### src/rtl/port_uart_tx.sv
// port_uart_tx: 8N1 serial transmitter behind the F0 (data), F1 (req toggle) and F8 (status) ports.
// Build with PORT_UART_TX_PARITY_EN defined to insert an even-parity bit before the stop bit.
module port_uart_tx #(
   parameter int CLKS_PER_BIT = 16
) (
   input  logic       clk,
   input  logic       rst_n,
   input  logic [7:0] tx_data,
   input  logic [7:0] tx_ctrl,
   output logic [7:0] tx_status,
   output logic       txd
);

   localparam int CW = $clog2(CLKS_PER_BIT);
   localparam logic [CW-1:0] BAUD_LAST = CW'(CLKS_PER_BIT - 1);

`ifdef PORT_UART_TX_PARITY_EN
   localparam logic PAR_BUILT = 1'b1;
   typedef enum logic [2:0] {IDLE, START, DATA, PARITY, STOP} state_t;
`else
   localparam logic PAR_BUILT = 1'b0;
   typedef enum logic [1:0] {IDLE, START, DATA, STOP} state_t;
`endif

   state_t          state_q;
   state_t          state_d;
   logic [CW-1:0]   baud_q;
   logic [2:0]      bit_q;
   logic [7:0]      shift_q;
   logic [7:0]      hold_q;
   logic            full_q;
   logic            ack_q;
   logic            txd_q;
   logic            txd_d;
   logic            baud_end;
   logic            load;
   logic            pending;
   logic            accept;
   logic            unused_ctrl;
`ifdef PORT_UART_TX_PARITY_EN
   logic            parity_q;
`endif

   assign unused_ctrl = ^tx_ctrl[7:1];
   assign baud_end    = (baud_q == BAUD_LAST);
   assign pending     = tx_ctrl[0] ^ ack_q;
   // A load frees the holding register on the same edge, so a request can land then too.
   assign accept      = pending && (!full_q || load);

   always_comb begin
      state_d = state_q;
      load    = 1'b0;
      case (state_q)
         IDLE: begin
            if (full_q) begin
               load    = 1'b1;
               state_d = START;
            end
         end
         START: begin
            if (baud_end) state_d = DATA;
         end
         DATA: begin
            if (baud_end && (bit_q == 3'd7)) begin
`ifdef PORT_UART_TX_PARITY_EN
               state_d = PARITY;
`else
               state_d = STOP;
`endif
            end
         end
`ifdef PORT_UART_TX_PARITY_EN
         PARITY: begin
            if (baud_end) state_d = STOP;
         end
`endif
         STOP: begin
            if (baud_end) begin
               if (full_q) begin
                  load    = 1'b1;
                  state_d = START;
               end else begin
                  state_d = IDLE;
               end
            end
         end
         default: state_d = IDLE;
      endcase
   end

   always_comb begin
      txd_d = 1'b1;
      case (state_q)
         START:   txd_d = 1'b0;
         DATA:    txd_d = shift_q[0];
`ifdef PORT_UART_TX_PARITY_EN
         PARITY:  txd_d = parity_q;
`endif
         default: txd_d = 1'b1;
      endcase
   end

   always_ff @(posedge clk or negedge rst_n) begin
      if (!rst_n) begin
         state_q <= IDLE;
         baud_q  <= '0;
         bit_q   <= 3'd0;
         shift_q <= 8'h00;
         hold_q  <= 8'h00;
         full_q  <= 1'b0;
         ack_q   <= 1'b0;
         txd_q   <= 1'b1;
      end else begin
         state_q <= state_d;
         txd_q   <= txd_d;
         if (accept) begin
            hold_q <= tx_data;
            ack_q  <= tx_ctrl[0];
            full_q <= 1'b1;
         end else if (load) begin
            full_q <= 1'b0;
         end
         if (load) begin
            shift_q <= hold_q;
            bit_q   <= 3'd0;
            baud_q  <= '0;
         end else if (state_q != IDLE) begin
            baud_q <= baud_end ? '0 : baud_q + CW'(1);
            if ((state_q == DATA) && baud_end) begin
               shift_q <= {1'b0, shift_q[7:1]};
               bit_q   <= bit_q + 3'd1;
            end
         end
      end
   end

`ifdef PORT_UART_TX_PARITY_EN
   // Parity is taken from the byte at load time because the shifter is consumed bit by bit.
   always_ff @(posedge clk or negedge rst_n) begin
      if (!rst_n) begin
         parity_q <= 1'b0;
      end else if (load) begin
         parity_q <= ^hold_q;
      end
   end
`endif

   assign txd       = txd_q;
   assign tx_status = {4'b0000, PAR_BUILT, full_q, (state_q != IDLE), ack_q};

endmodule

### config.mk
export PLATFORM = ihp-sg13g2
export DESIGN_NAME = port_uart_tx
export DESIGN_NICKNAME = d
export VERILOG_FILES = /design/src/rtl/port_uart_tx.sv
export SDC_FILE = /design/constraint.sdc
export NUM_CORES = 1
export LEC_CHECK = 0
export BUFFER_PORTS_ARGS = -buffer_cell sg13g2_buf_2
export CAP_MARGIN = 30
export CORE_MARGIN = 20
export CORE_UTILIZATION = 55
export DETAILED_ROUTE_END_ITERATION = 10
export GPL_TIMING_DRIVEN = 0
export PLACE_DENSITY_LB_ADDON = 0.15
export SLEW_MARGIN = 0
export SYNTH_ARGS = -nofsm -noshare
export SYNTH_HDL_FRONTEND = slang
export SYNTH_SLANG_ARGS = --single-unit
### constraint.sdc
create_clock -name clk -period 2 [get_ports clk]
set_clock_uncertainty 0.05 [all_clocks]
set_input_delay 0.4 -clock clk [delete_from_list [all_inputs] [get_ports clk]]
set_output_delay 0.4 -clock clk [all_outputs]
set_load 0.03 [all_outputs]
* After elaboration in Yosys (flattened, before gate mapping)
Cells that the tools add are included.
** Storage, ports and cells
- Memories :: 0
- RAM bits :: 0
- Memory bits (read-only) :: 0
- Word-level logic and storage cells :: 53
- Bits in registers :: 28
- Latch bits :: 0
** Operators by class
- Multipliers :: 0
- Bitwise operators :: 1
- Reductions and logical operators :: 12
- Equality and inequality tests :: 9
- $add $sub $neg :: 2
- Mux-type cells :: 21
- Shift operators :: 0
- Div/mod/pow operators :: 0
- $lt $le $gt $ge :: 0
** Operators by type and width (number)
- $mux W8 :: 3
- $mux W4 :: 3
- $mux W3 :: 3
- $mux W2 :: 4
- $ne A2 B2 Y1 const B :: 4
- $pmux W2 S4 :: 1
- $reduce_bool A2 Y1 :: 4
- $mux W1 :: 5
- $add A4 B1 Y4 const B :: 1
- $eq A2 B2 Y1 const B :: 2
- $eq A4 B4 Y1 const B :: 1
- $pmux W1 S2 :: 2
- $reduce_and A4 Y1 :: 1
- $add A3 B1 Y3 const B :: 1
- $eq A3 B3 Y1 const B :: 1
- $logic_and A1 B1 Y1 :: 3
- $eq A2 B1 Y1 const B :: 1
- $logic_not A2 Y1 :: 1
- $reduce_and A2 Y1 :: 1
- $logic_not A1 Y1 :: 1
- $logic_or A1 B1 Y1 :: 1
- $xor A1 B1 Y1 :: 1

* Logic depth before layout (Yosys ltp)
Gate-level depths: netlist of run 1.
- Word-level depth :: 6
- Depth in mapped cells :: 6

* Worst setup path before layout of run 1
No wires, ideal clock.
- Path kind :: register to register
- Start point :: register state_q[0]
- End point :: register hold_q[1]
- Cell stages (with the launch flop) :: 7
- Buffers on the path :: 1
- Data arrival time :: 0.954 ns
- Path slack :: 0.875 ns
- Required time :: 1.828 ns
- Cells stage by stage :: dfrbpq_1 -> buf_8 -> nor2_2 -> inv_4 -> and2_2 -> a21oi_2 -> mux2_1
** Between the ends
- Word-level cells in the longest chain between the ends :: 4
** RTL lines
- start: declaration :: RTL line 25 : state_t state_q;
- start signal: assignment :: RTL line 114 : state_q <= state_d;
- $eq A2 B2 Y1 / $logic_not A2 Y1 (equally long branches) :: RTL line 53 : case (state_q)
- $pmux W1 S2 * :: RTL line 53
- $logic_or A1 B1 Y1 * :: RTL line 48 : assign accept = pending && (!full_q || load);
- $logic_and A1 B1 Y1 * :: RTL line 48
- end signal: assignment :: RTL line 117 : hold_q <= tx_data;
- end: declaration :: RTL line 30 : logic [7:0] hold_q;
Every way passes the cells marked *; elsewhere a longest branch is shown, timed or not.
A chain may end at the register's enable or synchronous reset.

* Worst setup path after layout of run 1
- Start point :: register state_q[0]
- End point :: output port tx_status[1]
** Between the ends
- Word-level cells in the longest chain between the ends :: 1
** RTL lines
- $reduce_bool A2 Y1 :: RTL line 149 : assign tx_status = {4'b0000, PAR_BUILT, full_q, (state_q != IDLE), ack_q};
- end: declaration :: RTL line 10 : output logic [7:0] tx_status,
Every way passes these cells.

==> results of run 1 <==
## cell usage in the layout (no fill, tap or decap)
cell type and count:
nand3b_1 3, buf_8 1, and2_2 1, a21oi_1 2
buf_2 21, and4_1 1, or3_1 1, or2_1 1
inv_4 1, xnor2_1 2, nand2_1 13, nand2b_1 8
nor2_1 2, nand4_1 3, inv_1 15, buf_1 23
nand3_1 13, a21o_1 4, nor2_2 1, o21ai_1 9
nor2b_1 1, nor4_1 1, dfrbpq_1 28, tielo 5
mux2_1 11, nor3_1 11, a221oi_1 6, xor2_1 2
a21oi_2 1
## per-stage QoR
step | instance area (um2) | hold WS (ps) | std cells
after floorplan | 2680 | 207 | 160
after global placement | 2810 | 226 | 174
after detailed placement | 2890 | 231 | 186
after CTS | 2940 | 252 | 191
after global routing | 2940 | 274 | 191
final | 2940 | 246 | 191
## power breakdown
group | total [uW] | internal (uW) | switching [uW]
combinational | 68.7 | 33.2 | 35.5
sequential | 809 | 789 | 20.2
clock | 156 | 50.4 | 105
## state kept, by name, summed over array words and instances, names as in the netlist
signal and flops:
hold_q 8, shift_q 8, baud_q 4, bit_q 3, state_q 2, ack_q 1, full_q 1, txd 1
## routing by layer
layer,wire (um),up-vias,GRT usage (%),share of wire (%)
Metal4,138,0,0,3.2
Metal3,1980,31,8.66,46
Metal5,0,-,0,0
Metal1,-,619,-,-
Metal2,2220,535,13.0,51
## cell families after synthesis
group | Yosys count
AOI/OAI and AO/OA | 22
xor gates and xnor gates | 4
buffers and inverters | 30
DFF | 28
muxes | 11
other | 1
and+or+nand+nor | 60
## final cells by class
class | instances | area [um2] | area share (%)
inverter | 16 | 92.5 | 3.15
buffer | 14 | 122 | 4.14
sequential | 28 | 1370 | 46.7
clock buffer | 5 | 45.4 | 1.54
multi-input combinational | 97 | 1060 | 36.0
tie | 5 | 36.3 | 1.23
timing repair buffer | 26 | 214 | 7.28
## final timing paths
path,from,endpoint,slack [ps],cells after the start
worst max-delay path,state_q[0],tx_status[1],470,6
worst min-delay path,shift_q[0],txd,250,1
max in group asynchronous,rst_n,hold_q[1],920,4
worst min register to register,shift_q[0],txd,250,1
min in group asynchronous,rst_n,state_q[1],420,2
worst max register to register,state_q[0],hold_q[3],540,8
==> qor.csv, run 1 <==
metric,value,unit
ant_nets,0,
synthTopCellsByArea,"dfrbpq_1 52%, mux2_1 7.5%, nand3_1 4.4%, nor3_1 3.8%, nand2_1 3.6%",
ys_types,29,
p_leak,0.109,uW
setup_tns,0,ps
ys_warn_count,1,
grt_usage,5.28,%
power_density,352,mW/mm2
numCtsBuffers,5,
crit_required,1550,ps
vias_per_cell,6.20,
timing_hold_violations_final,0,
finalPower,1030,uW
antenna_cells,0,
fin_util,66.2,%
dp.final_hpwl,3.44,mm
drtIter0Drc,60,
area_growth,10.9,%
portBuffers,14,
worst_pin_slew,251,ps
grt_max_degree,9,
clkSinkCount,28,
synth_comb_area_leader,simple AND/OR/NAND/NOR gates,
syn_inst,156,
start_util,59.7,%
cp_top_family,buffers and inverters,
arrival,1080,ps
antenna_found_initial,0,
synth_simple_gate_area_share,20.7,%
fin_ws,467,ps
slowest_stage,dfrbpq_1,
setup_viol,0,
netlist_top_cells_count,"28 x dfrbpq_1, 15 x inv_1, 13 x nand2_1, 13 x nand3_1",
path_class,flip-flop to output port,
cp_cell_sequence,buf_8 > buf_1 > nor2_2 > buf_1 > inv_4 > buf_2,
critPathBufInv,5,
cp-start-kind,flip-flop,
nWellTaps,0,
path_max_fanout,8,
root_buffer,buf_2,
fmax,653,MHz
routed_wl,4.34,mm
timing.slew.headroom,90.0,%
fin_crit_sh,76.6,%
drive_above_1_share,13.6,%
status,completed,
final_nets,211,
drv_fanout,0,
synth-xor-area-share,2.19,%
synthesis.area,0.00265,mm2
hp-class,flip-flop to flip-flop,
syn_avg_cell_area,17.0,um2
grt_setup_unrepaired,no,
dr.pass1.iters,4,
end_kind,output port,
coreArea,0.00444,mm2
cts_max_level,2,
clock_path_buffers,2,
post-route-min-period,1530,ps
die_y,109,um
crit_top_cell,buf_1,
dominantRegCellSynth,dfrbpq_1,
hold_buffers,0,
synth_mux_area_share,7.53,%
wl_per_cell,22.7,um
ys_seq_area_share,51.7,%
clk_latency,210,ps
path_clk_slew,70,ps
synth_most_common_cell,dfrbpq_1,
grt_pass1_vias,1220,
cts_tree,built,
io_pins,27,
cts_setup_buffers,0,
num-fill-cells,221,
die_x,109,um
synth_top_area_share,51.7,%
core.rowCount,17,
maxCapViolations,0,
post_cts_resized,0,
fp.dieArea,0.0120,mm2
synth_top_area_cell,dfrbpq_1,
grt_pass1_wl,7.18,mm
drc,0,
vdd_drop_max,2.53,mV
crit_path_max_incr_delay,200,ps
place_ws,564,ps
vias,1185,
synth-compound-area-share,9.51,%
maxSlewViolCount,0,
gp_congestion,0.533,
grt-ovfl-total,0,
synth_seq_cells,28,
Power figures use the tool's default switching activity.
==> run 2: changes to the inputs <==
==> constraint.sdc (replaced) <==
create_clock -name clk -period 1.5 [get_ports clk]
set_clock_uncertainty 0.05 [all_clocks]
set_input_delay 0.3 -clock clk [delete_from_list [all_inputs] [get_ports clk]]
set_output_delay 0.3 -clock clk [all_outputs]
set_load 0.03 [all_outputs]
==> qor.csv, run 2 (synthesis gave the netlist of run 1 again) <==
metric,value,unit,change
drv_fanout,0,,unchanged
path_clk_slew,70,ps,about the same
final_nets,212,,was 211
dr.pass1.iters,4,,unchanged
setup_viol,0,,unchanged
timing_hold_violations_final,0,,unchanged
mostFrequentLayoutCell,dfrbpq_1,,unchanged
die_x,109,um,unchanged
maxSlewViolCount,0,,unchanged
grt_pass1_wl,7.18,mm,unchanged
clock_path_buffers,2,,unchanged
maxCapViolations,0,,unchanged
worst_pin_slew,236,ps,was 251 ps
cp_top_family,buffers and inverters,,unchanged
hold_buffers,0,,unchanged
path_max_fanout,8,,unchanged
critPathBufInv,5,,unchanged
p_sw_share,15.6,%,about the same
crit_required,1150,ps,was 1550 ps
wl_per_cell,22.7,um,about the same
drc,0,,unchanged
vdd_drop_max,3.37,mV,was 2.53 mV
p_sw,215,uW,was 161 uW
fp.dieArea,0.0120,mm2,unchanged
final_cell_mix,"28 x dfrbpq_1, 22 x buf_2, 22 x buf_1, 15 x inv_1",,"was 28 x dfrbpq_1, 23 x buf_1, 21 x buf_2, 15 x inv_1"
gp_congestion,0.533,,unchanged
min_from,tx_data[6],,was shift_q[0]
vias_per_cell,6.16,,was 6.20
antenna_found_initial,0,,unchanged
largest_registers,"hold_q (8), shift_q (8), baud_q (4)",,unchanged
nWellTaps,0,,unchanged
p_leak,0.108,uW,was 0.109 uW
antenna_cells,0,,unchanged
dp.final_hpwl,3.44,mm,unchanged
cts_max_level,2,,unchanged
die_y,109,um,unchanged
dp.cells,186,,unchanged
coreArea,0.00444,mm2,unchanged
multi_input_area,0.00106,mm2,unchanged
ant_nets,0,,unchanged
post-route-cell-area,0.00296,mm2,was 0.00294 mm2
drive_above_1_share,14.6,%,was 13.6%
finalPower,1380,uW,was 1030 uW
hp-class,primary input to flip-flop,,was flip-flop to flip-flop
fin_crit_sh,90.5,%,
metal3_length,2.00,mm,was 1.98 mm
cp-start-kind,flip-flop,,unchanged
numCtsBuffers,5,,unchanged
post-route-min-period,1360,ps,
cp_cell_sequence,buf_8 > buf_1 > nor2_2 > buf_2 > inv_4 > buf_2,,was buf_8 > buf_1 > nor2_2 > buf_1 > inv_4 > buf_2
cts_tree,built,,unchanged
end_kind,output port,,unchanged
path_class,flip-flop to output port,,unchanged
regToRegSetupSlack,200,ps,was 540 ps
drtIter0Drc,69,,was 60
place_ws,63.7,ps,was 564 ps
final_cells,192,,was 191
crit_top_cell,buf_2,,was buf_1
routed_wl,4.35,mm,was 4.34 mm
place_area,0.00289,mm2,unchanged
grt_setup_unrepaired,no,,unchanged
grt_pass1_vias,1220,,unchanged
grt-ovfl-total,0,,unchanged
p_seq_share,78.2,%,was 78.3%
power.internal,1160,uW,was 873 uW
vias,1183,,was 1185
metal4_length,125,um,was 138 um
worstRegToRegCells,7,,was 8
arrival,1010,ps,was 1080 ps
grt_usage,5.28,%,unchanged
num-fill-cells,220,,was 221
portBuffers,14,,unchanged
io_pins,27,,unchanged
fmax,736,MHz,
timing.slew.headroom,90.6,%,was 90.0%
crit_path_max_incr_delay,200,ps,about the same
setup_tns,0,ps,unchanged
r2r-start,full_q,,was state_q[0]
grt_max_degree,9,,unchanged
core.rowCount,17,,unchanged
slowest_stage,dfrbpq_1,,unchanged
clk_latency,210,ps,about the same
regArea,0.00137,mm2,unchanged
power_density,465,mW/mm2,was 352 mW/mm2
hold-path-endpoint,hold_q[6],,was txd
start_util,59.7,%,unchanged
clkSinkCount,28,,unchanged
fin_ws,142,ps,was 467 ps
root_buffer,buf_2,,unchanged
wl_metal2,2.23,mm,was 2.22 mm
p_clk_share,15.1,%,about the same
status,completed,,unchanged
area_growth,11.8,%,was 10.9%
hold_depth,2,,was 1
r2r_end,shift_q[5],,was hold_q[3]
power_frac_comb,6.7,%,was 6.6%
[run 2: worst max path at each step]
stage                     from           end  cells after the start
finish              state_q[0]  tx_status[1]                      6
global route        state_q[0]  tx_status[1]                      6
CTS                 state_q[0]     hold_q[3]                      8
detailed placement  state_q[0]     hold_q[4]                      8
global placement     baud_q[0]     hold_q[1]                      4
floorplan           state_q[0]     hold_q[1]                      6
[run 2: power groups by stage]
stage	Sequential (uW)	Clock (uW)	Combinational (uW)
2_1_floorplan	1090	0	58.7
3_3_place_gp	1100	0	84.0
3_5_place_dp	1100	0	90.7
4_1_cts	1080	217	90.6
5_1_grt	1080	241	101
6_report	1080	208	91.8
[run 2: worst reg2reg max path, delay by kind of cell, from the launching register on]
| family | cells | stage delay [ps] |
|---|---|---|
| DFF | 1 | 210 |
| and+or+nand+nor | 1 | 60 |
| AOI/OAI and AO/OA | 3 | 450 |
| buffers and inverters | 3 | 400 |
[run 2: layer usage]
layer	part of all wire, %	global-route usage, %	up-vias
Metal3	46	8.66	28
Metal2	51	13.0	535
Metal4	2.9	0	0
Metal5	0	0	-
Metal1	-	-	620
[run 2: final cells by class]
cell class,count,area share (%)
Buffer,14,4.10
Clock buffer,5,1.53
Inverter,16,3.12
Multi-Input combinational cell,97,35.7
Sequential cell,28,46.3
Tie cell,5,1.22
Timing Repair Buffer,27,8.08
[run 2: what timing repair did]
| item | 4_1_cts | 5_1_grt |
|---|---|---|
| gates resized for setup | 0 | 1 |
| endpoints found under the setup margin | 0 | 9 |
| setup buffers | 0 | 1 |
[run 2: through the flow]
| stage | utilization, % | hold WS (ps) |
|---|---|---|
| 2_1_floorplan | - | 207 |
| 3_3_place_gp | 63.2 | 226 |
| 3_5_place_dp | 65.2 | 231 |
| 4_1_cts | 66.2 | 220 |
| 5_1_grt | 66.7 | 203 |
| 6_report | 66.7 | 228 |
==> run 3: changes to the inputs <==
--- a/config.mk
+++ b/config.mk
@@ -8,11 +8,11 @@
 export BUFFER_PORTS_ARGS = -buffer_cell sg13g2_buf_2
 export CAP_MARGIN = 30
 export CORE_MARGIN = 20
-export CORE_UTILIZATION = 55
+export CORE_UTILIZATION = 45
 export DETAILED_ROUTE_END_ITERATION = 10
 export GPL_TIMING_DRIVEN = 0
 export PLACE_DENSITY_LB_ADDON = 0.15
-export SLEW_MARGIN = 0
+export SLEW_MARGIN = 5
 export SYNTH_ARGS = -nofsm -noshare
 export SYNTH_HDL_FRONTEND = slang
 export SYNTH_SLANG_ARGS = --single-unit
==> constraint.sdc (replaced) <==
create_clock -name clk -period 1.3 [get_ports clk]
set_clock_uncertainty 0.05 [all_clocks]
set_input_delay 0.26 -clock clk [delete_from_list [all_inputs] [get_ports clk]]
set_output_delay 0.26 -clock clk [all_outputs]
set_load 0.03 [all_outputs]
==> qor.csv, run 3 (synthesis gave the netlist of run 1 again) <==
metric,value,unit,change
path_clk_slew,50,ps,was 70 ps
final_nets,212,,unchanged
antenna_cells,0,,unchanged
path_class,flip-flop to output port,,unchanged
nWellTaps,0,,unchanged
fin_ws,55.6,ps,was 142 ps
fp.dieArea,0.0136,mm2,was 0.0120 mm2
grt_pass1_wl,7.15,mm,was 7.18 mm
dp.cells,186,,unchanged
vias,1151,,was 1183
dr.pass1.iters,4,,unchanged
hold_buffers,0,,unchanged
drive_above_1_share,17.7,%,was 14.6%
antenna_found_initial,0,,unchanged
drv_fanout,0,,unchanged
grt_usage,4.59,%,was 5.28%
mostFrequentLayoutCell,dfrbpq_1,,unchanged
setup_viol,0,,unchanged
fmax,804,MHz,
gp_congestion,0.515,,was 0.533
grt_max_degree,9,,unchanged
worst_pin_slew,263,ps,was 236 ps
clk_latency,200,ps,was 210 ps
dp.final_hpwl,3.31,mm,was 3.44 mm
final_cells,192,,unchanged
critPathBufInv,5,,unchanged
finalPower,1660,uW,was 1380 uW
cts_tree,built,,unchanged
portBuffers,14,,unchanged
root_buffer,buf_4,,was buf_2
timing_hold_violations_final,0,,unchanged
fin_crit_sh,95.7,%,
arrival,930,ps,was 1010 ps
ant_nets,0,,unchanged
crit_required,990,ps,was 1150 ps
largest_registers,"hold_q (8), shift_q (8), baud_q (4)",,unchanged
path_max_fanout,8,,unchanged
crit_top_cell,buf_2,,unchanged
p_leak,0.170,uW,was 0.108 uW
end_kind,output port,,unchanged
routed_wl,4.31,mm,was 4.35 mm
post-route-min-period,1240,ps,
clock_path_buffers,2,,unchanged
grt_pass1_vias,1216,,was 1220
maxSlewViolCount,0,,unchanged
timing.slew.headroom,89.5,%,was 90.6%
area_growth,13.7,%,was 11.8%
slowest_stage,dfrbpq_1,,unchanged
post-route-cell-area,0.00301,mm2,was 0.00296 mm2
hold_slack,204,ps,was 228 ps
final_cell_mix,"28 x dfrbpq_1, 20 x buf_2, 18 x buf_1, 15 x inv_1",,"was 28 x dfrbpq_1, 22 x buf_2, 22 x buf_1, 15 x inv_1"
vias_per_cell,5.99,,was 6.16
cp_top_family,buffers and inverters,,unchanged
cts_max_level,2,,unchanged
numCtsBuffers,5,,unchanged
place_area,0.00289,mm2,unchanged
cp_cell_sequence,buf_8 > buf_2 > nor2_2 > buf_4 > inv_4 > buf_2,,was buf_8 > buf_1 > nor2_2 > buf_2 > inv_4 > buf_2
vdd_drop_max,4.92,mV,was 3.37 mV
drc,0,,unchanged
die_y,117,um,was 109 um
grt-ovfl-total,0,,unchanged
wl_per_cell,22.4,um,was 22.7 um
hp-class,primary input to flip-flop,,unchanged
maxCapViolations,0,,unchanged
status,completed,,unchanged
drtIter0Drc,101,,was 69
cp-start-kind,flip-flop,,unchanged
die_x,117,um,was 109 um
power_density,552,mW/mm2,was 465 mW/mm2
clkSinkCount,28,,unchanged
io_pins,27,,unchanged
crit_path_max_incr_delay,190,ps,was 200 ps
core.rowCount,19,,was 17
start_util,48.4,%,was 59.7%
coreArea,0.00548,mm2,was 0.00444 mm2
place_ws,-119,ps,was 63.7 ps
-- run 3: stage by stage --
| stage | TNS, ps | utilization (%) |
|---|---|---|
| 5_1_grt | -0.483 | 55.0 |
| 2_1_floorplan | 0 | - |
| 3_3_place_gp | 0 | 51.2 |
| 3_5_place_dp | -912 | 52.8 |
| 4_1_cts | 0 | 54.7 |
| 6_report | 0 | 55.0 |
-- run 3: timing repair --
action                     in CTS  in global routing
pin swaps                       1                  0
setup endpoints to repair       9                 11
hold endpoints to repair        0                  0
resized for setup               2                  6
setup buffers                   1                  0
-- run 3: worst reg2reg max path, stage by stage (launching register included) --
cell and delay (ps):
dfrbpq_1 190, buf_8 70, buf_2 120, nor2_2 90, buf_4 130, inv_4 30
and2_2 90, a21oi_2 70, buf_8 100, mux2_1 160
-- run 3: final timing paths --
kind                             from           end  slack [ps]  cells past startpoint
max                        state_q[0]  tx_status[1]          60                      6
min                        tx_data[5]     hold_q[5]         200                      2
min reg2reg                shift_q[0]           txd         240                      1
max in group asynchronous       rst_n    shift_q[5]         380                      4
max reg2reg                state_q[0]     hold_q[2]          80                      9
min in group asynchronous       rst_n    state_q[1]         280                      2
-- run 3: where the power goes --
part / switching, uW / internal (uW) / total, uW
registers: 28.8 / 1220 / 1250
logic: 53.1 / 51.1 / 104
clock network: 167 / 142 / 310
-- run 3: final cells by class --
cell class / instances / area [um2]
timing repair buffer: 27 / 250
sequential: 28 / 1370
tie: 5 / 36.3
clock buffer: 5 / 72.6
multi-input combinational: 97 / 1070
inverter: 16 / 92.5
fill: 302 / 2470
buffer: 14 / 123
-- run 3: layer usage --
layer | routed length (um) | global-route usage (%)
Metal5 | 0 | 0
Metal4 | 185 | 0
Metal3 | 2090 | 8.18
Metal2 | 2030 | 10.4
